$ cat src/rtl/logging_pkg.sv
// Shared definitions for the logging blockram producer and the sbus memory window.
// Latency: n/a (types and constants only).
// Backpressure: n/a.
package logging_pkg;

   // Blockram geometry, shared with the memory window.
   localparam int LOG_ADR_W           = 12;
   localparam int LOG_MEM_WORDS       = 2048;
   localparam int LOG_FIFO_DEPTH_LOG2 = 2;

   // sbus register offsets (only address bit 1 is decoded).
   localparam logic [15:0] REG_CTRL = 16'h0000;
   localparam logic [15:0] REG_PTR  = 16'h0002;

   // CTRL/STAT bit positions.
   localparam int CTRL_EN   = 0;
   localparam int CTRL_WRAP = 1;
   localparam int CTRL_CLR  = 2;
   localparam int CTRL_FULL = 8;
   localparam int CTRL_OVF  = 9;
   localparam int CTRL_BUSY = 10;

   typedef enum logic {
      IDLE  = 1'b0,
      WRITE = 1'b1
   } log_state_e;

endpackage

$ cat src/rtl/logging_sample_fifo.sv
// Synchronous sample FIFO, 2**DEPTH_LOG2 words; flush has priority over push/pop.
// Latency: a pushed word is visible at head_dat_o after the push edge.
// Backpressure: push ignored when full, pop ignored when empty; caller checks full_o/empty_o.
// Ports: wb_clk_i/wb_rst_i clock and async reset; push_i/push_dat_i write side;
//        pop_i/head_dat_o read side (head is combinational); flush_i empties; full_o/empty_o status.
module logging_sample_fifo #(
   parameter int W          = 16,
   parameter int DEPTH_LOG2 = 2
) (
   input  logic         wb_clk_i,
   input  logic         wb_rst_i,
   input  logic         push_i,
   input  logic [W-1:0] push_dat_i,
   input  logic         pop_i,
   input  logic         flush_i,
   output logic [W-1:0] head_dat_o,
   output logic         full_o,
   output logic         empty_o
);

   localparam int DEPTH = 2 ** DEPTH_LOG2;

   logic [W-1:0]          mem_q [DEPTH];
   logic [DEPTH_LOG2-1:0] wr_ptr_q;
   logic [DEPTH_LOG2-1:0] rd_ptr_q;
   logic [DEPTH_LOG2:0]   count_q;
   logic                  do_push;
   logic                  do_pop;

   assign full_o     = (count_q == (DEPTH_LOG2+1)'(DEPTH));
   assign empty_o    = (count_q == '0);
   assign head_dat_o = mem_q[rd_ptr_q];
   assign do_push    = push_i && !full_o;
   assign do_pop     = pop_i && !empty_o;

   always_ff @(posedge wb_clk_i or posedge wb_rst_i) begin
      if (wb_rst_i) begin
         wr_ptr_q <= '0;
         rd_ptr_q <= '0;
         count_q  <= '0;
      end else if (flush_i) begin
         wr_ptr_q <= '0;
         rd_ptr_q <= '0;
         count_q  <= '0;
      end else begin
         if (do_push) wr_ptr_q <= wr_ptr_q + 1'b1;
         if (do_pop)  rd_ptr_q <= rd_ptr_q + 1'b1;
         count_q <= count_q + (DEPTH_LOG2+1)'(do_push) - (DEPTH_LOG2+1)'(do_pop);
      end
   end

   // Storage needs no reset: occupancy is tracked by count_q.
   always_ff @(posedge wb_clk_i) begin
      if (do_push && !flush_i) mem_q[wr_ptr_q] <= push_dat_i;
   end

endmodule

$ cat src/rtl/logging_capture_writer.sv
// Buffers a 16-bit sample stream and writes it to the logging blockram at an auto-incrementing pointer.
// Latency: sample accepted at edge N -> stb high after N+1 -> ptr advances on the ack edge (>=3 cycles/word).
// Backpressure: none upstream; samples arriving with the 4-deep FIFO full are dropped and flagged as overflow.
// Ports: wb_clk_i/wb_rst_i clock and async active-high reset; sample_dat_i/sample_vld_i sample strobe;
//        sbus_wb_* 2-register slave (CTRL/STAT at 0x0, PTR at 0x2); lbram_wb_* blockram write master;
//        log_full_o log-full flag.
module logging_capture_writer
   import logging_pkg::*;
#(
   parameter int ADR_W           = LOG_ADR_W,
   parameter int MEM_WORDS       = LOG_MEM_WORDS,
   parameter int FIFO_DEPTH_LOG2 = LOG_FIFO_DEPTH_LOG2
) (
   input  logic             wb_clk_i,
   input  logic             wb_rst_i,
   input  logic [15:0]      sample_dat_i,
   input  logic             sample_vld_i,
   input  logic             sbus_wb_cyc_i,
   input  logic             sbus_wb_stb_i,
   input  logic             sbus_wb_we_i,
   input  logic [15:0]      sbus_wb_adr_i,
   input  logic [1:0]       sbus_wb_sel_i,
   input  logic [15:0]      sbus_wb_dat_i,
   output logic [15:0]      sbus_wb_dat_o,
   output logic             sbus_wb_ack_o,
   output logic             lbram_wb_cyc_o,
   output logic             lbram_wb_stb_o,
   output logic             lbram_wb_we_o,
   output logic [ADR_W-1:0] lbram_wb_adr_o,
   output logic [15:0]      lbram_wb_dat_o,
   input  logic             lbram_wb_ack_i,
   output logic             log_full_o
);

   localparam logic [ADR_W-1:0] LAST_ADR = ADR_W'(MEM_WORDS - 1);

   log_state_e       state_q, state_d;
   logic [ADR_W-1:0] ptr_q, ptr_d;
   logic [15:0]      data_q, data_d;
   logic             enable_q, enable_d;
   logic             wrap_q, wrap_d;
   logic             full_q, full_d;
   logic             ovf_q, ovf_d;
   logic             clr_pend_q, clr_pend_d;

   logic             reg_acc, sel_ctrl, sel_ptr, ctrl_wr, clr_wr, accept;
   logic             fifo_push, fifo_pop, fifo_flush, fifo_full, fifo_empty;
   logic [15:0]      fifo_head;
   logic [15:0]      ctrl_rd;
   logic             unused_ok;

   assign unused_ok = ^{sbus_wb_sel_i, sbus_wb_adr_i[15:2], sbus_wb_adr_i[0], sbus_wb_dat_i[15:3]};

   assign reg_acc  = sbus_wb_cyc_i && sbus_wb_stb_i;
   assign sel_ctrl = (sbus_wb_adr_i[1] == REG_CTRL[1]);
   assign sel_ptr  = (sbus_wb_adr_i[1] == REG_PTR[1]);
   assign ctrl_wr  = reg_acc && sbus_wb_we_i && sel_ctrl;
   assign clr_wr   = ctrl_wr && sbus_wb_dat_i[CTRL_CLR];

   // A clear being written this cycle already blocks acceptance, so clear wins over a same-cycle sample.
   assign accept    = sample_vld_i && enable_q && !full_q && !clr_pend_q && !clr_wr;
   assign fifo_push = accept && !fifo_full;

   logging_sample_fifo #(
      .W          (16),
      .DEPTH_LOG2 (FIFO_DEPTH_LOG2)
   ) u_fifo (
      .wb_clk_i   (wb_clk_i),
      .wb_rst_i   (wb_rst_i),
      .push_i     (fifo_push),
      .push_dat_i (sample_dat_i),
      .pop_i      (fifo_pop),
      .flush_i    (fifo_flush),
      .head_dat_o (fifo_head),
      .full_o     (fifo_full),
      .empty_o    (fifo_empty)
   );

   always_ff @(posedge wb_clk_i or posedge wb_rst_i) begin
      if (wb_rst_i) begin
         state_q    <= IDLE;
         ptr_q      <= '0;
         data_q     <= '0;
         enable_q   <= 1'b0;
         wrap_q     <= 1'b0;
         full_q     <= 1'b0;
         ovf_q      <= 1'b0;
         clr_pend_q <= 1'b0;
      end else begin
         state_q    <= state_d;
         ptr_q      <= ptr_d;
         data_q     <= data_d;
         enable_q   <= enable_d;
         wrap_q     <= wrap_d;
         full_q     <= full_d;
         ovf_q      <= ovf_d;
         clr_pend_q <= clr_pend_d;
      end
   end

   always_comb begin
      state_d    = state_q;
      ptr_d      = ptr_q;
      data_d     = data_q;
      enable_d   = enable_q;
      wrap_d     = wrap_q;
      full_d     = full_q;
      ovf_d      = ovf_q;
      clr_pend_d = clr_pend_q;
      fifo_pop   = 1'b0;
      fifo_flush = 1'b0;

      if (accept && fifo_full) ovf_d = 1'b1;

      case (state_q)
         IDLE: begin
            // A pending clear is only applied here so an in-flight bus cycle always completes.
            if (clr_pend_q) begin
               ptr_d      = '0;
               full_d     = 1'b0;
               ovf_d      = 1'b0;
               fifo_flush = 1'b1;
               clr_pend_d = 1'b0;
            end else if (!fifo_empty && !full_q) begin
               fifo_pop = 1'b1;
               data_d   = fifo_head;
               state_d  = WRITE;
            end
         end
         WRITE: begin
            if (lbram_wb_ack_i) begin
               state_d = IDLE;
               if (ptr_q == LAST_ADR) begin
                  if (wrap_q) begin
                     ptr_d = '0;
                  end else begin
                     // Log is full: hold ptr at the last word and discard anything still queued.
                     full_d     = 1'b1;
                     fifo_flush = 1'b1;
                  end
               end else begin
                  ptr_d = ptr_q + ADR_W'(1);
               end
            end
         end
         default: state_d = IDLE;
      endcase

      if (ctrl_wr) begin
         enable_d = sbus_wb_dat_i[CTRL_EN];
         wrap_d   = sbus_wb_dat_i[CTRL_WRAP];
         if (sbus_wb_dat_i[CTRL_CLR]) clr_pend_d = 1'b1;
      end
   end

   always_comb begin
      ctrl_rd            = '0;
      ctrl_rd[CTRL_EN]   = enable_q;
      ctrl_rd[CTRL_WRAP] = wrap_q;
      ctrl_rd[CTRL_FULL] = full_q;
      ctrl_rd[CTRL_OVF]  = ovf_q;
      ctrl_rd[CTRL_BUSY] = (state_q != IDLE) || !fifo_empty;
   end

   assign sbus_wb_ack_o  = reg_acc;
   assign sbus_wb_dat_o  = sel_ptr ? {{(16-ADR_W){1'b0}}, ptr_q} : ctrl_rd;

   assign lbram_wb_cyc_o = (state_q == WRITE);
   assign lbram_wb_stb_o = (state_q == WRITE);
   assign lbram_wb_we_o  = (state_q == WRITE);
   assign lbram_wb_adr_o = ptr_q;
   assign lbram_wb_dat_o = data_q;
   assign log_full_o     = full_q;

endmodule
$ cat config.mk
export PLATFORM = ihp-sg13g2
export DESIGN_NAME = logging_capture_writer
export DESIGN_NICKNAME = d
export VERILOG_FILES = /design/src/rtl/logging_pkg.sv /design/src/rtl/logging_sample_fifo.sv /design/src/rtl/logging_capture_writer.sv
export SDC_FILE = /design/constraint.sdc
export NUM_CORES = 1
export LEC_CHECK = 0
export BUFFER_PORTS_ARGS = -buffer_cell sg13g2_buf_2
export CORE_MARGIN = 25
export CORE_UTILIZATION = 60
export CTS_CLUSTER_DIAMETER = 40
export DETAILED_ROUTE_END_ITERATION = 8
export PLACE_DENSITY = 0.88
export SLEW_MARGIN = 20
export SYNTH_ARGS = -nofsm -noshare
export SYNTH_HDL_FRONTEND = slang
export SYNTH_SLANG_ARGS = --single-unit
$ cat constraint.sdc
create_clock -name wb_clk_i -period 3.4 [get_ports wb_clk_i]
set_clock_uncertainty 0.05 [all_clocks]
set_input_delay 0.51 -clock wb_clk_i [delete_from_list [all_inputs] [get_ports wb_clk_i]]
set_output_delay 0.51 -clock wb_clk_i [all_outputs]
set_load 0.02 [all_outputs]
$ cat ihp-sg13g2_excerpts/config.mk
# Some lines of ihp-sg13g2/config.mk
# The design's config.mk overrides what is set with ?=.
export DONT_USE_CELLS += \
sg13g2_lgcp_1 \
sg13g2_sighold \
sg13g2_slgcp_1 \
sg13g2_dfrbp_2
export MIN_ROUTING_LAYER    ?= Metal2
export MAX_ROUTING_LAYER    ?= Metal5
$ cat ihp-sg13g2_excerpts/tech.lef
# Some lines of ihp-sg13g2/lef/sg13g2_tech.lef
LAYER Metal1
  TYPE ROUTING ;
  DIRECTION HORIZONTAL ;
  PITCH 0.42 ;
  WIDTH 0.16 ;
END Metal1
LAYER Metal2
  TYPE ROUTING ;
  DIRECTION VERTICAL ;
  PITCH 0.48 ;
  WIDTH 0.20 ;
END Metal2
LAYER Metal3
  TYPE ROUTING ;
  DIRECTION HORIZONTAL ;
  PITCH 0.42 ;
  WIDTH 0.20 ;
END Metal3
LAYER Metal4
  TYPE ROUTING ;
  DIRECTION VERTICAL ;
  PITCH 0.48 ;
  WIDTH 0.20 ;
END Metal4
LAYER Metal5
  TYPE ROUTING ;
  DIRECTION HORIZONTAL ;
  PITCH 0.42 ;
  WIDTH 0.20 ;
END Metal5
# Some lines of ihp-sg13g2/lef/sg13g2_stdcell.lef
SITE CoreSite
  CLASS CORE ;
  SIZE 0.48 BY 3.78 ;
END CoreSite
$ cat ihp-sg13g2_excerpts/setRC.tcl
# Some lines of ihp-sg13g2/setRC.tcl
# Resistance in kohm and capacitance in pF, per um of wire. Final timing uses extracted values instead.
set_layer_rc -layer Metal2 -resistance 2.53519E-03 -capacitance 1.69121E-04
set_layer_rc -layer Metal3 -resistance 1.54329E-03 -capacitance 1.82832E-04
set_layer_rc -layer Metal4 -resistance 6.31424E-04 -capacitance 1.66454E-04
set_layer_rc -layer Metal5 -resistance 6.84051E-04 -capacitance 8.57431E-05
set_wire_rc -signal -resistance 2.07259E-03 -capacitance 1.73072E-04
set_wire_rc -clock -resistance 2.48603E-03 -capacitance 1.44812E-04
$ cat ihp-sg13g2_excerpts/cells.lib
/* Excerpt of the cell library that the flow read, with its values unchanged. It holds, for a
   selection of cell families, the type with the most total area after synthesis of run 1. Some
   cells of the worst setup path after synthesis of run 1 are included. Delay tables are given for
   some arcs of that path, cut to the rows and columns near its slews and loads. Of an arc's
   conditions, only those that set its delay on the path are kept. Further tables are examples, with
   their first few index points only. Other cells, attributes and tables are omitted. */
/* ihp-sg13g2/lib/sg13g2_stdcell_typ_1p20V_25C.lib */
library (sg13g2_stdcell_typ_1p20V_25C) {
  delay_model : table_lookup;
  capacitive_load_unit (1,pf);
  leakage_power_unit : "1pW";
  time_unit : "1ns";
  voltage_unit : "1V";
  nom_temperature : 25;
  nom_voltage : 1.2;
  operating_conditions (sg13g2_stdcell_typ_1p20V_25C) {
    process : 1;
    temperature : 25;
    voltage : 1.2;
  }
  lu_table_template (TIMING_DELAY_7x7ds1) {
    variable_1 : input_net_transition;
    variable_2 : total_output_net_capacitance;
  }
  power_lut_template (passive_POWER_7x1ds1) {
    variable_1 : input_transition_time;
  }
  cell (sg13g2_and2_1) {
    area : 9.072;
    pin (X) {
      direction : "output";
      function : "(A*B)";
      timing () {
        related_pin : "B";
        timing_sense : positive_unate;
        timing_type : combinational;
        cell_fall (TIMING_DELAY_7x7ds1) {
          index_1 ("0.0186, 0.0966");
          index_2 ("0.001, 0.0234, 0.039");
          values ( \
            "0.0614448, 0.117965, 0.153018", \
            "0.0973659, 0.155017, 0.190214" \
          );
        }
      }
    }
    pin (A) {
      direction : "input";
      capacitance : 0.00254256;
    }
    pin (B) {
      direction : "input";
      capacitance : 0.00253612;
    }
  }
  cell (sg13g2_and4_1) {
    area : 14.5152;
    pin (X) {
      direction : "output";
      function : "(A*B*C*D)";
      timing () {
        related_pin : "D";
        timing_sense : positive_unate;
        timing_type : combinational;
        cell_fall (TIMING_DELAY_7x7ds1) {
          index_1 ("0.0186, 0.0966, 0.174");
          index_2 ("0.001, 0.0234");
          values ( \
            "0.0755129, 0.13527", \
            "0.115428, 0.175677", \
            "0.143619, 0.205319" \
          );
        }
      }
    }
    pin (A) {
      direction : "input";
      capacitance : 0.00236977;
    }
    pin (B) {
      direction : "input";
      capacitance : 0.00249579;
    }
    pin (C) {
      direction : "input";
      capacitance : 0.00249119;
    }
    pin (D) {
      direction : "input";
      capacitance : 0.00249915;
    }
  }
  cell (sg13g2_buf_16) {
    area : 45.36;
    pin (X) {
      direction : "output";
      function : "A";
      timing () {
        related_pin : "A";
        timing_sense : positive_unate;
        timing_type : combinational;
        cell_rise (TIMING_DELAY_7x7ds1) {
          index_1 ("0.0186, 0.0966");
          index_2 ("0.001, 0.3744, 0.624");
          values ( \
            "0.0559696, 0.129942, 0.174003", \
            "0.09361, 0.168776, 0.212744" \
          );
        }
      }
    }
    pin (A) {
      direction : "input";
      capacitance : 0.0170499;
    }
  }
  cell (sg13g2_buf_2) {
    area : 9.072;
    pin (X) {
      direction : "output";
      function : "A";
      timing () {
        related_pin : "A";
        timing_sense : positive_unate;
        timing_type : combinational;
        cell_fall (TIMING_DELAY_7x7ds1) {
          index_1 ("0.0186, 0.0966");
          index_2 ("0.001, 0.0468, 0.078");
          values ( \
            "0.0610477, 0.122568, 0.157706", \
            "0.0973287, 0.160149, 0.195372" \
          );
        }
      }
    }
    pin (A) {
      direction : "input";
      capacitance : 0.00261926;
    }
  }
  cell (sg13g2_buf_8) {
    area : 23.5872;
    cell_leakage_power : 692.69;
    pin (X) {
      direction : "output";
      function : "A";
    }
    pin (A) {
      direction : "input";
      capacitance : 0.00856578;
    }
  }
  cell (sg13g2_dfrbpq_1) {
    area : 48.9888;
    cell_leakage_power : 510.516;
    pin (Q) {
      direction : "output";
      function : "IQ";
    }
    pin (CLK) {
      direction : "input";
      capacitance : 0.00276968;
      internal_power () {
        rise_power (passive_POWER_7x1ds1) {
          index_1 ("0.0186, 0.0966");
          values ( \
            "0.0110468, 0.0106605" \
          );
        }
      }
    }
    pin (D) {
      direction : "input";
      capacitance : 0.00141962;
    }
    pin (RESET_B) {
      direction : "input";
      capacitance : 0.00508666;
    }
    ff (IQ,IQN) {
      clear : "RESET_B'";
      clocked_on : "CLK";
      next_state : "D";
    }
  }
  cell (sg13g2_inv_1) {
    area : 5.4432;
    cell_leakage_power : 63.0032;
    pin (Y) {
      direction : "output";
      function : "!(A)";
    }
    pin (A) {
      direction : "input";
      capacitance : 0.00286745;
    }
  }
  cell (sg13g2_mux2_1) {
    area : 18.144;
    cell_leakage_power : 246.339;
    pin (X) {
      direction : "output";
      function : "(!S*A0)+(S*A1)";
      timing () {
        related_pin : "S";
        timing_sense : negative_unate;
        timing_type : combinational;
        when : "(A0 * !A1)";
        cell_fall (TIMING_DELAY_7x7ds1) {
          index_1 ("0.0186, 0.0966, 0.174");
          index_2 ("0.001, 0.0234");
          values ( \
            "0.138607, 0.204684", \
            "0.171992, 0.237997", \
            "0.193266, 0.259153" \
          );
        }
      }
    }
    pin (A0) {
      direction : "input";
      capacitance : 0.00278055;
    }
    pin (A1) {
      direction : "input";
      capacitance : 0.00288461;
    }
    pin (S) {
      direction : "input";
      capacitance : 0.00505031;
    }
  }
  cell (sg13g2_nor2_1) {
    area : 7.2576;
    cell_leakage_power : 82.9235;
    pin (Y) {
      direction : "output";
      function : "!(A+B)";
    }
    pin (A) {
      direction : "input";
      capacitance : 0.00304068;
    }
    pin (B) {
      direction : "input";
      capacitance : 0.00291906;
    }
  }
  cell (sg13g2_nor4_2) {
    area : 21.7728;
    pin (Y) {
      direction : "output";
      function : "!(A+B+C+D)";
      timing () {
        related_pin : "D";
        timing_sense : negative_unate;
        timing_type : combinational;
        cell_rise (TIMING_DELAY_7x7ds1) {
          index_1 ("0.0186, 0.0966");
          index_2 ("0.001, 0.0468");
          values ( \
            "0.0622659, 0.339914", \
            "0.0865372, 0.365531" \
          );
        }
      }
    }
    pin (A) {
      direction : "input";
      capacitance : 0.00575888;
    }
    pin (B) {
      direction : "input";
      capacitance : 0.00571716;
    }
    pin (C) {
      direction : "input";
      capacitance : 0.00567206;
    }
    pin (D) {
      direction : "input";
      capacitance : 0.00553397;
    }
  }
  cell (sg13g2_or3_1) {
    area : 12.7008;
    pin (X) {
      direction : "output";
      function : "(A+B+C)";
      timing () {
        related_pin : "A";
        timing_sense : positive_unate;
        timing_type : combinational;
        cell_fall (TIMING_DELAY_7x7ds1) {
          index_1 ("0.0186, 0.0966");
          index_2 ("0.001, 0.0234");
          values ( \
            "0.132965, 0.207909", \
            "0.159973, 0.235072" \
          );
        }
      }
    }
    pin (A) {
      direction : "input";
      capacitance : 0.00259423;
    }
    pin (B) {
      direction : "input";
      capacitance : 0.00252763;
    }
    pin (C) {
      direction : "input";
      capacitance : 0.00240308;
    }
  }
}
==> Use of the excerpt's cells after synthesis of run 1 <==
{ "synth_cells_by_type": {"columns": ["cell_type", "n", "total_area_um2"], "rows": [
  ["dfrbpq_1", 105, 5143.8],
  ["mux2_1", 75, 1360.8],
  ["buf_8", 8, 188.7],
  ["nor2_1", 23, 166.9],
  ["buf_16", 3, 136.1],
  ["inv_1", 20, 108.9],
  ["and2_1", 10, 90.7],
  ["nor4_2", 4, 87.1],
  ["and4_1", 2, 29.0],
  ["buf_2", 3, 27.2],
  ["or3_1", 1, 12.7],
  ["other types (23)", 130, 1828.6],
  ["all cells", 384, 9180.5]
]} }

==> Slew, load and delay along the worst setup path after synthesis of run 1 <==
OpenSTA, ideal clock, no wires.
{ "synth_path_start": {"path_kind": "input to register", "port_arrival_ns": 0.5100} }
{ "synth_arcs": {"columns": ["cell_type", "arc", "edges", "input_transition_ns", "fanout", "load_cap_pF", "arc_delay_ns", "out_arrival_ns"], "rows": [
  ["and2_1", "B to X", "fall to fall", 0.0000, 3, 0.0249, 0.1125, 0.6225],
  ["and4_1", "D to X", "fall to fall", 0.0846, 3, 0.0082, 0.1287, 0.7512],
  ["or3_1", "A to X", "fall to fall", 0.0401, 2, 0.0053, 0.1549, 0.9061],
  ["buf_2", "A to X", "fall to fall", 0.0415, 10, 0.0404, 0.1250, 1.0311],
  ["nor4_2", "D to Y", "fall to rise", 0.0730, 1, 0.0087, 0.1261, 1.1572],
  ["buf_8", "A to X", "rise to rise", 0.1386, 7, 0.0479, 0.1259, 1.2831],
  ["buf_16", "A to X", "rise to rise", 0.0420, 10, 0.0510, 0.0772, 1.3603],
  ["mux2_1", "S to X", "rise to fall", 0.0276, 1, 0.0014, 0.1437, 1.5040]
]} }
{ "synth_path_end": {"arrival_ns": 1.5040, "required_ns": 3.2284, "slack_ns": 1.7243} }

==> results of run 1 <==
-- state kept, by name, indices dropped and copies added (netlist names) --
register and cells:
enable_q 1, log_full_o 1, u_fifo.rd_ptr_q 2, u_fifo.wr_ptr_q 2, wrap_q 1, u_fifo.count_q 3, clr_pend_q 1, ovf_q 1
lbram_wb_cyc_o 1, u_fifo.mem_q 64, lbram_wb_dat_o 16, lbram_wb_adr_o 12
-- final cells by class --
type / count / area, µm² / area share [%]
multi-input cells: 224 / 3410 / 32.7
tie cells: 68 / 494 / 4.73
repair buffers: 99 / 847 / 8.12
clock inverters: 7 / 38.1 / 0.365
flip-flops and latches: 105 / 5140 / 49.3
inverters: 20 / 109 / 1.04
clock buffers: 17 / 392 / 3.76
-- kinds of logic (layout without fill, tap and decap cells) --
group / after synthesis / in the layout / synth area share [%]
mux: 103 / 103 / 24.1
simple gates: 83 / 83 / 8.50
other cells: 2 / 68 / 0.158
xor+xnor: 6 / 6 / 0.949
compound gates: 32 / 32 / 3.61
flops: 105 / 105 / 56.0
buf+inv: 53 / 143 / 6.68
-- synth_stat cells --
cell type and count:
nor2b_1 2, nor4_1 2, nand2_1 11, buf_16 3
a221oi_1 1, nor2_1 23, o21ai_1 10, inv_1 20
nand4_1 5, or3_1 1, mux2_1 75, nor4_2 4
nor3_1 5, tielo 1, nand3_1 11, nor3_2 1
dfrbpq_1 105, buf_8 8, and2_1 10, buf_2 3
and3_1 1, mux2_2 12, a21o_1 4, buf_1 17
and4_1 2, buf_4 2, xor2_1 2, a21o_2 1
a22oi_1 9, tiehi 1, xnor2_1 4, a21oi_1 7
mux4_1 16, nand2b_1 5
-- per-stage QoR --
step                power [W]  hold slack [ns]
global placement      0.00374            0.238
global route          0.00463            0.271
floorplan             0.00354            0.211
finish                0.00443            0.253
detailed placement    0.00381            0.248
CTS                   0.00447            0.258
-- cells in the final DEF (no fill, tap or decap) --
| master | count |
|---|---|
| buf_1 | 28 |
| a221oi_1 | 1 |
| xor2_1 | 2 |
| mux2_1 | 75 |
| nor2b_1 | 2 |
| or3_1 | 1 |
| nand2b_1 | 5 |
| and4_1 | 2 |
| nor3_1 | 5 |
| nand4_1 | 5 |
| nor4_2 | 4 |
| a22oi_1 | 9 |
| buf_2 | 71 |
| nor4_1 | 2 |
| a21oi_1 | 7 |
| a21o_2 | 1 |
| tiehi | 64 |
| nor2_1 | 23 |
| dfrbpq_1 | 105 |
| buf_4 | 1 |
| nand2_1 | 11 |
| and2_1 | 10 |
| xnor2_1 | 4 |
| mux2_2 | 12 |
| a21o_1 | 4 |
| buf_8 | 16 |
| nand3_1 | 11 |
| and3_1 | 1 |
| nor3_2 | 1 |
| mux4_1 | 16 |
| tielo | 4 |
| o21ai_1 | 10 |
| inv_1 | 27 |
-- per-layer routing --
metal,track usage (%),up-vias,wire (µm)
Metal5,0,-,0
Metal4,0.0873,0,426
Metal3,10.1,55,6460
Metal2,18.6,1487,8790
Metal1,-,1693,-
-- critical path, cell delays in order, from the launching register on --
cell	delay, ns
dfrbpq_1	0.25
buf_1	0.19
nor2_1	0.11
a21o_2	0.19
buf_1	0.15
nor4_1	0.51
buf_1	0.38
mux2_1	0.24
-- final timing paths --
| kind | startpoint | end | slack (ns) | depth (start not counted) |
|---|---|---|---|---|
| setup / recovery | lbram_wb_cyc_o$_DFF_PP0_ | u_fifo.mem_q[0][15]$_DFFE_PP_ | 1.22 | 7 |
| hold reg to reg | ovf_q$_DFF_PP0_ | ovf_q$_DFF_PP0_ | 0.25 | 2 |
| hold / removal | ovf_q$_DFF_PP0_ | ovf_q$_DFF_PP0_ | 0.25 | 2 |
| min in group asynchronous | wb_rst_i | lbram_wb_adr_o[6]$_DFFE_PP0P_ | 0.56 | 3 |
| setup reg to reg | lbram_wb_cyc_o$_DFF_PP0_ | u_fifo.mem_q[0][15]$_DFFE_PP_ | 1.22 | 7 |
| max in group asynchronous | wb_rst_i | lbram_wb_dat_o[3]$_DFFE_PP0P_ | 2.27 | 5 |
-- where the power goes --
| group | internal [W] | switching [W] | total (W) |
|---|---|---|---|
| Clock | 0.000362 | 0.000291 | 0.000653 |
| Combinational | 0.000696 | 0.000471 | 0.00117 |
| Sequential | 0.00240 | 0.000206 | 0.00261 |
==> results.yml, run 1 <==
yosys:
  yosys.area.top_type: "dfrbpq_1"
  synthDistinctLibCells: 34
  synth_cells: 384
  post_synth.cell_area_avg_um2: 23.9
  synth-seq-cells: 105
  synth_top_area_share_pct: 56.0
  synth_seq_area_share_pct: 56.0
  syn_area_um2: 9180
  yosysWarnings: 1
  yosys-top-cells-area: "dfrbpq_1 (56%), mux2_1 (15%), mux4_1 (6.6%)"
finish:
  n_antenna_cell: 0
  fillers: 633
  area_growth_pct: 13.6
  finish.utilization_pct: 70.2
  final_area_um2: 10400
  drive_gt1_share_pct: 19.6
  fin_cells: 540
  fin_nets: 592
global_route:
  antenna_found_initial: 0
  grt_pass1_vias: 3371
  grt_pass1_wl_mm: 23.8
  grt_max_degree: 17
  overflow: 0
  grt_usage_pct: 6.94
critical_path:
  criticalPathCategory: "flip-flop to flip-flop"
  critPathMaxFanout: 8
  crit_required_ns: 3.57
  start_kind: "flip-flop"
  worstPathArrival_ns: 2.35
  crit_path_end_kind: "flip-flop"
clock_tree:
  clock-sinks: 105
  numCtsBuffers: 17
  cts_htree_levels: 4
  ctsRootBufferMaster: "buf_4"
  clk_pin_slew_worst_paths_ns: 0.04
  cts_tree: "built"
  clockBufferDepth: 2
  cts_hold_buffers: 0
  postCtsSetupBuffers: 0
  clk_latency_ns: 0.34
  cts_resized: 0
floorplanning:
  ios: 106
  tap_cells: 0
  die_area_um2: 30200
  start_util_pct: 61.8
  die_h_um: 174
  core_area_um2: 14900
  die_x_um: 174
  row_count: 32
detailed_routing:
  drt-initial-drc-count: 135
  drtAntennaViolNets: 0
  wl_per_cell_um: 29.0
  drtPass1Iterations: 4
  routed_wl_mm: 15.7
  vias: 3235
  vias_per_cell: 5.99
  drc: 0
pwr:
  ir_worst_vdd_v: 0.00520
  powerDensity_nw_per_um2: 425
  p_leak_nw: 348
timing:
  fin_crit_sh_pct: 64.1
  drv_fanout: 1
  tightestPinTransition_ns: 0.584
  maxSlewViolCount: 0
  slew_headroom_pct: 76.7
  setup_viol_count_final: 0
  fin_crit_ns: 2.18
  setup_slack_ns: 1.22
  rsz0062_at_grt: "false"
  setup_tns_ns: 0
  hold_viol_final: 0
  timing.fmax_ghz: 0.459
placement:
  io_buffers: 71
  gp_congestion: 0.561
  dp_hpwl_mm: 12.0
  dpl_cell_area_um2: 10000
  post-place-cells: 516
  pre_cts_slack_ns: 1.04
status:
  outcome: "complete, but fails checks"
  violations: "max-fanout violations"
hold_path:
  hp-class: "flip-flop to flip-flop"
run:
  maxCapViolCount: 0
No activity file was read; power rests on OpenSTA's default activity.
==> run 2: changes to the inputs <==
--- a/config.mk
+++ b/config.mk
@@ -7,10 +7,10 @@
 export LEC_CHECK = 0
 export BUFFER_PORTS_ARGS = -buffer_cell sg13g2_buf_2
 export CORE_MARGIN = 25
-export CORE_UTILIZATION = 60
+export CORE_UTILIZATION = 50
 export CTS_CLUSTER_DIAMETER = 40
 export DETAILED_ROUTE_END_ITERATION = 8
-export PLACE_DENSITY = 0.88
+export PLACE_DENSITY = 0.78
 export SLEW_MARGIN = 20
 export SYNTH_ARGS = -nofsm -noshare
 export SYNTH_HDL_FRONTEND = slang
==> constraint.sdc (replaced) <==
create_clock -name wb_clk_i -period 1.8 [get_ports wb_clk_i]
set_clock_uncertainty 0.05 [all_clocks]
set_input_delay 0.27 -clock wb_clk_i [delete_from_list [all_inputs] [get_ports wb_clk_i]]
set_output_delay 0.27 -clock wb_clk_i [all_outputs]
set_load 0.02 [all_outputs]
==> results.yml, run 2 (synthesized netlist as in run 1, its figures left out) <==
finish:
  fin_nets: 602
  final_cell_mix: "dfrbpq_1 (105), buf_2 (77), mux2_1 (75)"
  final_common_cell: "dfrbpq_1"
  drive_gt1_share_pct: 21.3
  n_antenna_cell: 0
  area_growth_pct: 15.2
  top_register: "u_fifo.mem_q"
  largest_reg_flops: 64
detailed_routing:
  drtPass1Iterations: 4
  routed_wl_mm: 15.4
  drtAntennaViolNets: 0
  drc: 0
  drt-initial-drc-count: 129
  vias_per_cell: 5.78
  vias: 3181
  wl_per_cell_um: 28.0
hold_path:
  hp-class: "primary input to flip-flop"
  hold_path_depth: 2
critical_path:
  crit_path_end_kind: "flip-flop"
  ff2ff_path_depth: 7
  slowest_stage: "dfrbpq_1"
  crit_required_ns: 1.96
  cpPeakStageDelay_ns: 0.26
  critPathMaxFanout: 8
  criticalPathCategory: "flip-flop to flip-flop"
  path_cells: "nand4_1 -> nor4_2 -> a21o_2 -> nor4_1 -> buf_2 -> buf_4 -> mux2_1"
  start_kind: "flip-flop"
  worstPathArrival_ns: 1.71
run:
  maxCapViolCount: 0
placement:
  pre_cts_slack_ns: 0.0867
  gp_congestion: 0.556
  io_buffers: 71
  dp_hpwl_mm: 12.1
global_route:
  antenna_found_initial: 0
  grt_pass1_vias: 3549
  grt_pass1_wl_mm: 24.1
  overflow: 0
  grt_usage_pct: 6.17
  grt_max_degree: 17
timing:
  timing.fmax_ghz: 0.646
  rsz0062_at_grt: "false"
  fin_crit_sh_pct: 86.0
  tightestPinTransition_ns: 0.384
  fin_crit_ns: 1.55
  setup_tns_ns: 0
  hold_viol_final: 0
  setup_viol_count_final: 0
  maxSlewViolCount: 0
  setup_slack_ns: 0.252
  slew_headroom_pct: 84.7
  drv_fanout: 1
floorplanning:
  die_area_um2: 34400
  die_h_um: 186
  die_x_um: 186
  core_area_um2: 17800
  tap_cells: 0
  ios: 106
  row_count: 35
  start_util_pct: 51.4
status:
  violations: "max-fanout violations"
  outcome: "complete, but fails checks"
clock_tree:
  numCtsBuffers: 17
  ctsRootBufferMaster: "buf_4"
  clock-sinks: 105
  cts_tree: "built"
  clk_latency_ns: 0.33
  postCtsSetupBuffers: 0
  clk_pin_slew_worst_paths_ns: 0.04
  cts_htree_levels: 4
  cts_hold_buffers: 0
  cts_resized: 0
  clockBufferDepth: 2
pwr:
  powerDensity_nw_per_um2: 795
  p_leak_nw: 523
  ir_worst_vdd_v: 0.00570
-- run 2: cell types whose count changed in the layout (fill, tap and decap cells not counted) --
cell   change
buf_2      +6
buf_8      +3
buf_4      +2
buf_1      -1
-- run 2: path summary, 6_finish.rpt --
check / start / endpoint / slack, ns
setup / recovery: lbram_wb_adr_o[1]$_DFFE_PP0P_ / u_fifo.mem_q[0][12]$_DFFE_PP_ / 0.25
hold / removal: sbus_wb_dat_i[0] / enable_q$_DFFE_PP0P_ / 0.09
setup reg to reg: lbram_wb_adr_o[1]$_DFFE_PP0P_ / u_fifo.mem_q[0][12]$_DFFE_PP_ / 0.25
hold reg to reg: ovf_q$_DFF_PP0_ / ovf_q$_DFF_PP0_ / 0.24
max in group asynchronous: wb_rst_i / lbram_wb_dat_o[5]$_DFFE_PP0P_ / 1.18
min in group asynchronous: wb_rst_i / lbram_wb_dat_o[6]$_DFFE_PP0P_ / 0.20
-- run 2: layout make-up --
class,count,area (µm²)
Clock buffer,17,392
Clock inverter,7,38.1
Fill cell,891,7260
Inverter,20,109
Multi-Input combinational cell,224,3410
Sequential cell,105,5140
Tie cell,68,494
Timing Repair Buffer,109,994
-- run 2: stage by stage --
| step | util, % | instances | power [W] | instance area [µm²] | hold slack (ns) |
|---|---|---|---|---|---|
| after global routing | 59.3 | 550 | 0.00880 | 10600 | 0.0705 |
| after global placement | 56.9 | 526 | 0.00716 | 10100 | 0.231 |
| after detailed placement | 56.9 | 526 | 0.00725 | 10100 | 0.234 |
| after floorplan | - | 450 | 0.00668 | 9660 | 0.211 |
| final | 59.3 | 550 | 0.00841 | 10600 | 0.0884 |
| after CTS | 59.3 | 550 | 0.00848 | 10600 | 0.0808 |
-- run 2: per-layer routing --
layer	GRT usage [%]	routed length, µm	vias up	share of wire, %
Metal5	0	0	-	0
Metal4	0	87	0	0.56
Metal3	9.85	6870	23	45
Metal2	15.4	8450	1442	55
Metal1	-	-	1716	-
-- run 2: critical path: cells and delay by family (launching register included) --
kind	cells	cell delay (ns)
and+or+nand+nor	3	0.46
AOI/OAI and AO/OA	1	0.22
buffers and inverters	2	0.28
DFF	1	0.26
muxes	1	0.14
-- run 2: power by group --
part / switching [W] / internal [W]
Sequential: 0.000420 / 0.00454
Combinational: 0.000855 / 0.00136
Clock: 0.000548 / 0.000682
Total: 0.00182 / 0.00659
==> run 3: changes to the inputs <==
==> constraint.sdc (replaced) <==
create_clock -name wb_clk_i -period 1.8 [get_ports wb_clk_i]
set_clock_uncertainty 0.05 [all_clocks]
set_input_delay 0.18 -clock wb_clk_i [delete_from_list [all_inputs] [get_ports wb_clk_i]]
set_output_delay 0.18 -clock wb_clk_i [all_outputs]
set_load 0.02 [all_outputs]
==> results.yml, run 3 (synthesized netlist as in run 1, its figures left out) <==
status:
  outcome: "complete, but fails checks"
  violations: "max-fanout violations"
pwr:
  ir_worst_vdd_v: 0.0124
  p_sw_share_pct: 22.0
  p_switching_w: 0.00188
  p_clk_share_pct: 14.5
  seq_power_share_pct: 57.6
  p_leak_nw: 499
  comb_power_share_pct: 27.9
  cellInternalPower_w: 0.00669
  powerDensity_nw_per_um2: 770
  power.total_w: 0.00857
placement:
  pre_cts_slack_ns: -0.172
  post-place-cells: 550
  dp_hpwl_mm: 12.6
  gp_congestion: 0.552
  io_buffers: 71
timing:
  slew_headroom_pct: 82.5
  setup_viol_count_final: 0
  setup_tns_ns: 0
  fin_crit_ns: 1.67
  tightestPinTransition_ns: 0.439
  fin_crit_sh_pct: 92.5
  hold_viol_final: 0
  drv_fanout: 1
  maxSlewViolCount: 0
  timing.fmax_ghz: 0.600
  rsz0062_at_grt: "false"
  setup_slack_ns: 0.134
critical_path:
  criticalPathCategory: "flip-flop to flip-flop"
  crit_path_end_kind: "flip-flop"
  path_cells: "nor2_1 -> nand3_1 -> or3_1 -> buf_1 -> buf_1 -> nor4_2 -> buf_2 -> mux2_2"
  ff2ff_path_depth: 8
  worst_path_most_repeated_cell: "buf_1"
  critPathMaxFanout: 8
  start_kind: "flip-flop"
  worstPathArrival_ns: 1.85
  crit_required_ns: 1.98
  slowest_stage: "buf_2"
  cpPeakStageDelay_ns: 0.23
detailed_routing:
  vias_per_cell: 5.73
  drt-initial-drc-count: 188
  drc: 0
  vias: 3393
  drtAntennaViolNets: 0
  drtPass1Iterations: 4
  routed_wl_mm: 16.4
  wl_per_cell_um: 27.7
finish:
  fillers: 848
  fin_nets: 644
  largest_reg_flops: 64
  final_cell_mix: "dfrbpq_1 (105), mux2_1 (75), buf_2 (75)"
  n_antenna_cell: 0
  final_common_cell: "dfrbpq_1"
  area_growth_pct: 21.2
  drive_gt1_share_pct: 20.3
  top_register: "u_fifo.mem_q"
  fin_cells: 592
floorplanning:
  row_count: 35
  start_util_pct: 51.4
  die_h_um: 186
  tap_cells: 0
  die_area_um2: 34400
  core_area_um2: 17800
  die_x_um: 186
  ios: 106
clock_tree:
  cts_htree_levels: 4
  ctsRootBufferMaster: "buf_4"
  clk_latency_ns: 0.35
  numCtsBuffers: 17
  cts_tree: "built"
  clock-sinks: 105
  clk_pin_slew_worst_paths_ns: 0.04
  clockBufferDepth: 2
global_route:
  grt_pass1_wl_mm: 24.9
  gr-usage-metal4_pct: 0
  grt_usage_pct: 6.51
  antenna_found_initial: 0
  grt_max_degree: 17
  gr-usage-metal2_pct: 16.7
  grt_use_metal3_pct: 10.1
  overflow: 0
  grt_most_used_layer: "Metal2"
  grt_pass1_vias: 3653
hold_path:
  hp-class: "primary input to flip-flop"
  hold_path_depth: 2
run:
  maxCapViolCount: 0
-- run 3: cell count changes in the layout (fill, tap and decap cells not counted), sizes merged --
cell	delta
dlygate4sd3	+17
buf	+25
-- run 3: routing by layer --
metal / vias up / wire (µm)
Metal1: 1793 / -
Metal2: 1568 / 8960
Metal3: 32 / 7210
Metal4: 0 / 218
Metal5: - / 0
-- run 3: per-stage QoR --
stage | hold slack (ns) | utilization [%] | area, µm²
after floorplan | 0.211 | - | 9660
after global placement | 0.236 | 58.2 | 10400
after detailed placement | 0.246 | 58.2 | 10400
after CTS | 0.00638 | 62.2 | 11100
after global routing | 0.00902 | 62.4 | 11100
final | 0.0233 | 62.4 | 11100
-- run 3: what timing repair did --
item                                    in CTS  in global routing
hold buffers                                17                  0
pin swaps                                    0                  1
gates resized for setup                      1                  2
endpoints found under the setup margin      13                 19
setup buffers                                0                  1
endpoints found under the hold margin       45                  0
-- run 3: area by class of cell --
cell class                      count  area [µm²]  share of cell area, %
Timing Repair Buffer              151        1530                   13.7
Tie cell                           68         494                   4.43
Clock buffer                       17         392                   3.52
Clock inverter                      7        38.1                  0.342
Inverter                           20         109                  0.978
Sequential cell                   105        5140                   46.2
Multi-Input combinational cell    224        3420                   30.8
-- run 3: path summary, 6_finish.rpt --
check                                          start                        endpoint  slack [ns]
worst max-delay path            clr_pend_q$_DFF_PP0_   u_fifo.mem_q[3][15]$_DFFE_PP_        0.13
max in group asynchronous                   wb_rst_i  lbram_wb_dat_o[13]$_DFFE_PP0P_        1.09
worst min register to register       ovf_q$_DFF_PP0_                 ovf_q$_DFF_PP0_        0.25
min in group asynchronous                   wb_rst_i  lbram_wb_dat_o[11]$_DFFE_PP0P_        0.06
worst min-delay path                 sample_dat_i[4]    u_fifo.mem_q[2][4]$_DFFE_PP_        0.02
worst max register to register  clr_pend_q$_DFF_PP0_   u_fifo.mem_q[3][15]$_DFFE_PP_        0.13
-- run 3: power groups by stage --
stage	clock network [W]	logic, W	registers, W
after CTS	0.00127	0.00240	0.00495
after floorplan	0	0.00175	0.00493
after detailed placement	0	0.00237	0.00498
after global placement	0	0.00230	0.00494
after global routing	0.00135	0.00257	0.00502
final	0.00124	0.00239	0.00494
-- run 3: worst max-delay path: cells and delay by family, from the launching register on --
kind / cells / cell delay [ns]
muxes: 1 / 0.21
DFF: 1 / 0.19
buffers and inverters: 3 / 0.52
and+or+nand+nor: 4 / 0.58
